**src/rtl/cpu_types_pkg.sv**
```systemverilog
// Shared CPU types: word type, RAM status codes, arbiter states and
// starvation-limit settings for the optional ARB_FAIRNESS_EN build.
package cpu_types_pkg;

  localparam int unsigned WORD_W       = 32;
  localparam int unsigned STARVE_LIMIT = 4;
  localparam int unsigned STARVE_W     = $clog2(STARVE_LIMIT + 1);

  typedef logic [WORD_W-1:0] word_t;

  typedef enum logic [1:0] {
    FREE   = 2'd0,
    BUSY   = 2'd1,
    ACCESS = 2'd2,
    ERROR  = 2'd3
  } ramstate_t;

  typedef enum logic [1:0] {
    IDLE   = 2'd0,
    IGRANT = 2'd1,
    DGRANT = 2'd2
  } arb_state_t;

endpackage

```
**src/rtl/memory_arbiter.sv**
```systemverilog
// Single-port RAM arbiter between instruction fetch and data access.
// Define ARB_FAIRNESS_EN to bound instruction starvation under data pressure.
module memory_arbiter
  import cpu_types_pkg::*;
(
  input  logic        CLK,
  input  logic        nRST,
  input  logic        iREN,
  input  word_t       iaddr,
  input  logic        dREN,
  input  logic        dWEN,
  input  word_t       daddr,
  input  word_t       dstore,
  output logic        iwait,
  output logic        dwait,
  output word_t       iload,
  output word_t       dload,
  output logic        ramREN,
  output logic        ramWEN,
  output word_t       ramaddr,
  output word_t       ramstore,
  input  word_t       ramload,
  input  logic [1:0]  ramstate
);

  arb_state_t state, next_state;
  logic       dreq;
  logic       force_i;
  logic       ram_done;

  assign dreq     = dREN | dWEN;
  assign ram_done = (ramstate_t'(ramstate) == ACCESS);
  assign iload    = ramload;
  assign dload    = ramload;

`ifdef ARB_FAIRNESS_EN
  logic [STARVE_W-1:0] starve_cnt;

  // Once data has won STARVE_LIMIT times over a waiting fetch, the fetch goes next.
  assign force_i = iREN && (starve_cnt == STARVE_W'(STARVE_LIMIT));

  always_ff @(posedge CLK or negedge nRST) begin
    if (!nRST) begin
      state      <= IDLE;
      starve_cnt <= '0;
    end else begin
      state <= next_state;
      if (state == IDLE) begin
        if (!iREN || next_state == IGRANT)
          starve_cnt <= '0;
        else if (next_state == DGRANT && starve_cnt != STARVE_W'(STARVE_LIMIT))
          starve_cnt <= starve_cnt + STARVE_W'(1);
      end
    end
  end
`else
  assign force_i = 1'b0;

  always_ff @(posedge CLK or negedge nRST) begin
    if (!nRST) state <= IDLE;
    else       state <= next_state;
  end
`endif

  // Strobes follow the live request, so a withdrawn or reset grant drops them at once.
  always_comb begin
    next_state = state;
    ramREN     = 1'b0;
    ramWEN     = 1'b0;
    ramaddr    = '0;
    ramstore   = '0;
    iwait      = 1'b1;
    dwait      = 1'b1;
    case (state)
      IDLE: begin
        if (dreq && !force_i) next_state = DGRANT;
        else if (iREN)        next_state = IGRANT;
      end
      IGRANT: begin
        ramREN  = iREN;
        ramaddr = iaddr;
        if (!iREN) begin
          next_state = IDLE;
        end else if (ram_done) begin
          iwait      = 1'b0;
          next_state = IDLE;
        end
      end
      DGRANT: begin
        ramaddr  = daddr;
        ramstore = dstore;
        ramWEN   = dWEN;
        ramREN   = dREN & ~dWEN;
        if (!dreq) begin
          next_state = IDLE;
        end else if (ram_done) begin
          dwait      = 1'b0;
          next_state = IDLE;
        end
      end
      default: next_state = IDLE;
    endcase
  end

endmodule

```
**config.mk**
```make
export PLATFORM = asap7
export DESIGN_NAME = memory_arbiter
export DESIGN_NICKNAME = d
export VERILOG_FILES = /design/src/rtl/cpu_types_pkg.sv /design/src/rtl/memory_arbiter.sv
export SDC_FILE = /design/constraint.sdc
export NUM_CORES = 1
export LEC_CHECK = 0
export BUFFER_PORTS_ARGS = -buffer_cell BUFx2_ASAP7_75t_R
export CORE_MARGIN = 0.75
export CORE_UTILIZATION = 25
export CORNER = BC
export DETAILED_ROUTE_END_ITERATION = 6
export PLACE_DENSITY = 0.89
export SYNTH_ARGS = -nofsm -noshare
export SYNTH_HDL_FRONTEND = slang
export SYNTH_SLANG_ARGS = --single-unit
export TNS_END_PERCENT = 100
```
**constraint.sdc**
```tcl
# times in ps, capacitances in fF
create_clock -name CLK -period 150 [get_ports CLK]
set_input_delay 7.5 -clock CLK [delete_from_list [all_inputs] [get_ports CLK]]
set_output_delay 7.5 -clock CLK [all_outputs]
set_load 5 [all_outputs]
```
==> flow_summary.toml, run 1 <==
[status]
outcome = "finished with violations"
violations = "negative setup slack"

[pwr]
p_sw_frac = 0.440
p_int_uw = 290
leakagePower_nw = 21.3
pwr-share-comb = 0.894
power_density_nw_per_um2 = 17100
p_clk_frac = 0.073
switchingPower_uw = 228
vdd_drop_max_mv = 1.87
pwr-share-seq = 0.033

[clock_network]
cts_tree = "done"
clkSinkCount = 2
clk_path_buf_depth = 2
clk_pin_slew_ps = 5
cts_buffers = 3
cts-root-buf = "BUFx2"
clock_latency_ps = 24
cts.htree.levels = 1

[yosys]
synth_top_area_share = 0.321
synthTopCellsByCount = "BUFx2 (70), AND3x1 (34), AO22x2 (30)"
synth_seq_area_share = 0.0477
synth_area_per_cell_um2 = 0.0988
ys_seq_elements = 2
yosysWarnings = 1
synthCells = 161
synth_area_leader_cell = "BUFx2"
yosysMostFrequentCell = "BUFx2"
yosys-top-cells-area = "BUFx2 (32%), AO22x2 (27%), AND3x1 (19%)"
syn_area_um2 = 15.9
async_reset_ff_frac = 1.00
ys_types = 19
ys.flop_type = "DFFASRHQNx1"

[critical_path]
startpoint_type = "flip-flop"
cp_max_fo = 8
critPathMostFrequentCell = "BUFx6f"
cp_top_family = "buffers and inverters"
critPathKind = "reg -> out"
r2r_setup_slack_ps = 13
slowest_stage = "DFFASRHQNx1"
critPathMaxStageDelay_ps = 40
cp.arrival_ps = 154
cp-end-kind = "output port"
cp_num_buf_inv = 3
cp_cell_sequence = "BUFx6f, BUFx3, AND2x4, AO22x2, BUFx6f"
cp.required_ps = 143

[floorplanning]
dieArea_um2 = 89.8
rows = 29
die_w_um = 9.48
coreArea_um2 = 62.2
boundaryPins = 267
initial_utilization = 0.256
die-height_um = 9.48

[timing]
min_period_ps = 162
slew_headroom = 0.919
worst_pin_slew_ps = 25.8
layout_setup_ws_ps = -11.7
setup_viol = 68
rsz0062_at_grt = "yes"
slew_viol_final = 0
holdWs_ps = 1.30
skew_ps = 0.570
hold_violations = 0
fmax_mhz = 6180
finalCritPeriodShare = 1.08

[drt]
remaining_drc_errors = 0
ant_nets = 0
avgRoutedWirePerCell_um = 2.12
drt_wl_total_um = 717
vias = 2106
drt-vias-per-instance = 6.23
drtIter0Drc = 35
dr.pass1.iters = 2

[place]
numPortBuffers = 170
gp_congestion = 0.600
dpl.hpwl_um = 503

[flow_run]
cap_viol_max_count = 0

[final_layout]
syn2layout_area_growth_pct = 90.1
utilization = 0.487
fin_nets = 417
top_register = "state"
diodes = 0
drive_above_1_share = 0.829
largest_reg_flops = 2
reg_top3 = "state: 2 flops"
n_fill_cell = 306

[grt]
grtUsagem3 = 0.163
use_m4 = 0.0352
grt_util_m2 = 0.174
grt_pass1_vias = 2187
grt_pass1_wl_mm = 1.02
top_usage_layer = "M2"
grt_max_degree = 35
overflow = 0
grt_usage = 0.0900

[worst_hold_path]
min_path_type = "in -> reg"
[area by class of cell]
type / count / area (um^2) / area share
Timing Repair Buffer: 185 / 17.2 / 0.569
Multi-Input combinational cell: 84 / 9.93 / 0.328
Tap cell: 58 / 1.69 / 0.0559
Sequential cell: 2 / 0.758 / 0.0251
Inverter: 4 / 0.350 / 0.0116
Clock buffer: 3 / 0.219 / 0.00723
Tie cell: 2 / 0.0875 / 0.00289
[final timing paths]
kind / start / to / depth (start not counted)
worst max-delay path: state[1] / ramaddr[10] / 5
worst min-delay path: iREN / state[0] / 3
worst max register to register: state[0] / state[1] / 6
worst min register to register: state[1] / state[1] / 3
max in group asynchronous: nRST / state[0] / 4
min in group asynchronous: nRST / state[1] / 4
[cells in the final DEF, fill, tap and decap left out]
cell type      n
INVx1          2
INVx8          1
BUFx12f        2
AO32x1         1
BUFx3         40
INVx6          1
BUFx10         1
OR4x1          1
AND2x4         7
BUFx2        109
AO22x2        32
OR3x1          1
NOR3x1         1
NAND2x1        2
AND2x6         2
AND3x1        34
TIEHIx1        2
OA21x2         1
NOR2x1         2
DFFASRHQNx1    2
BUFx6f        36
[stage by stage]
stage | cells | area [um^2] | setup slack (ps) | setup TNS [ps] | power (mW)
global placement | 317 | 24.4 | 5.27 | 0 | 0.368
detailed placement | 317 | 24.4 | 1.83 | 0 | 0.370
global route | 338 | 30.2 | -16.2 | -885 | 0.532
finish | 338 | 30.2 | -11.7 | -530 | 0.517
CTS | 334 | 29.2 | -10.2 | -505 | 0.496
floorplan | 162 | 16.0 | 13.5 | 0 | 0.331
[what timing repair did]
action                                 4_1_cts  5_1_grt
setup buffers                                4        3
hold buffers                                 3        0
gates cloned                                 7        1
pin swaps                                   16       24
setup endpoints to repair                   68       68
endpoints found under the hold margin        2        0
resized for setup                          125       28
[tightest hold or removal path: cells and delay by family]
| kind | cells | cell delay, ps |
|---|---|---|
| buffers and inverters | 1 | 11 |
| AND/OR/NAND/NOR | 2 | 17 |
[routing by layer]
layer / vias up / wire length, um
M3: 204 / 295
M6: 2 / 15
M7: - / 0
M5: 36 / 86
M1: 750 / -
M4: 160 / 89
M2: 954 / 230
[power groups by stage]
stage / Clock, mW / Sequential, mW / Combinational [mW]
detailed placement: 0 / 0.0189 / 0.351
CTS: 0.0379 / 0.0172 / 0.441
floorplan: 0 / 0.0190 / 0.312
global placement: 0 / 0.0187 / 0.349
finish: 0.0378 / 0.0172 / 0.462
global route: 0.0397 / 0.0173 / 0.475
[kinds of logic (layout without fill, tap and decap cells)]
family / after synthesis / count (layout) / share of synthesized area
other cells: 1 / 2 / 0.00275
flops: 2 / 2 / 0.0477
buf+inv: 81 / 192 / 0.395
compound gates: 34 / 34 / 0.305
simple gates: 43 / 50 / 0.249
Note: power is estimated with default switching activity, not from simulation.
==> inputs of run 2 (changes only) <==
--- a/config.mk
+++ b/config.mk
@@ -6,6 +6,7 @@
 export NUM_CORES = 1
 export LEC_CHECK = 0
 export BUFFER_PORTS_ARGS = -buffer_cell BUFx2_ASAP7_75t_R
+export CORE_ASPECT_RATIO = 1.75
 export CORE_MARGIN = 0.75
 export CORE_UTILIZATION = 25
 export CORNER = BC
==> run 2 against run 1 <==
  * The flow still finishes with violations (negative setup slack)
  * Core utilization is 1.2 points lower
  * Largest cell class unchanged
  * Fmax shrank 3.2%
  * Critical path depth is 1 lower
  * Clock skew increased by 0.26 ps
  * Total power down 5.8%
  * Final cell count grew 3.0%
  * Cell area down 3.5%
  * Worst hold slack worse by 0.20 ps
  * Global-route usage hardly changed
  * Count of clock-buffer cells in the layout is the same
  * Sequential share of layout area up 0.091 points
  * First-iteration DRC count is 8.6% lower
==> flow_summary.toml, run 2 (synthesis gave the netlist of run 1 again) <==
[grt]
grt_pass1_vias = 2102
grt_pass1_wl_mm = 1.05
overflow = 0
grt_usage = 0.0902
grt_max_degree = 35

[clock_network]
cts_buffers = 3
cts.htree.levels = 1
clk_path_buf_depth = 2
clk_pin_slew_ps = 6
cts-root-buf = "BUFx2"
clkSinkCount = 2
cts_tree = "done"
clock_latency_ps = 25

[worst_hold_path]
min_path_type = "in -> reg"
holdPathStages = 3

[timing]
slew_headroom = 0.880
fmax_mhz = 5990
slew_viol_final = 0
holdWs_ps = 1.09
min_period_ps = 167
layout_setup_ws_ps = -17.0
rsz0062_at_grt = "yes"
worst_pin_slew_ps = 38.4
finalCritPeriodShare = 1.11
skew_ps = 0.830
setup_viol = 67
hold_violations = 0

[drt]
remaining_drc_errors = 0
drtIter0Drc = 32
drt_wl_total_um = 701
dr.pass1.iters = 4
avgRoutedWirePerCell_um = 2.01
drt-vias-per-instance = 5.93
ant_nets = 0
vias = 2064

[floorplanning]
dieArea_um2 = 90.7
rows = 38
die_w_um = 7.53
boundaryPins = 267
initial_utilization = 0.259
coreArea_um2 = 61.5
die-height_um = 12.1

[critical_path]
worstSetupStartpoint = "state[1]"
startpoint_type = "flip-flop"
critPathKind = "reg -> out"
cp.arrival_ps = 159
cp-end-kind = "output port"
cp_max_fo = 5
worstRegToRegCells = 4
cp.required_ps = 143
r2r-start = "state[0]"
crit_end = "ramREN"
reg2reg_to = "state[1]"
r2r_setup_slack_ps = 36

[place]
gp_congestion = 0.568
numPortBuffers = 170
dp_slack_ps = 1.92
dpl.hpwl_um = 515
placed_area_um2 = 24.8

[final_layout]
final_common_cell = "BUFx2"
drive_above_1_share = 0.816
finalInstanceArea_um2 = 29.2
largest_reg_flops = 2
fin_nets = 409
syn2layout_area_growth_pct = 83.4
layout_common_cells = "BUFx2 (123), AND3x1 (34), BUFx6f (31), AO22x2 (30), BUFx3 (25)"
top_register = "state"
diodes = 0
n_fill_cell = 302
reg_top3 = "state: 2 flops"

[pwr]
power_density_nw_per_um2 = 16700
leakagePower_nw = 19.2
p_total_uw = 487
vdd_drop_max_mv = 2.07

[status]
outcome = "finished with violations"
violations = "negative setup slack"

[flow_run]
cap_viol_max_count = 0
run 2: how the worst min path moves through the flow:
stage	from	end	slack, ps
after floorplan	nRST	state[0]	-9
after global placement	nRST	state[0]	0.8
after detailed placement	nRST	state[0]	0.9
after CTS	iREN	state[0]	1
after global routing	iREN	state[0]	2
final	iREN	state[0]	1
run 2: stage by stage:
step	instances	utilization	TNS, ps
global route	348	0.474	-1141
floorplan	162	-	0
CTS	347	0.465	-811
global placement	334	0.404	0
detailed placement	334	0.404	0
finish	348	0.474	-796
run 2: repair_timing:
action,CTS,global route
pin swaps,28,12
gates resized for setup,98,24
hold buffers,3,0
setup endpoints to repair,67,67
setup buffers,2,0
endpoints found under the hold margin,2,0
gates cloned,5,1
run 2: final cells by class:
type	count	area, um^2	share of cell area
Clock buffer	3	0.219	0.00750
Sequential cell	2	0.758	0.0260
Tie cell	2	0.0875	0.00300
Tap cell	76	2.22	0.0760
Inverter	4	0.248	0.00850
Timing Repair Buffer	179	16.0	0.550
Multi-Input combinational cell	82	9.61	0.329
run 2: routing by layer:
layer / wire length (um) / up-vias / track usage
M7: 0 / - / 0
M6: 2 / 0 / 0.00579
M5: 74 / 26 / 0.0604
M4: 112 / 135 / 0.0572
M3: 280 / 227 / 0.153
M2: 229 / 944 / 0.177
M1: - / 732 / -
run 2: worst max-delay path: stages (launching register included):
cell         delay (ps)
DFFASRHQNx1          49
BUFx3                24
AND2x6               20
AO32x1               22
BUFx3                17
run 2: power breakdown:
group | total (mW) | internal, mW | switching, mW | leakage, nW
clock network | 0.0392 | 0.0261 | 0.0130 | 0.130
logic | 0.430 | 0.223 | 0.208 | 18.9
registers | 0.0181 | 0.0164 | 0.00165 | 0.224
total | 0.487 | 0.265 | 0.222 | 19.2
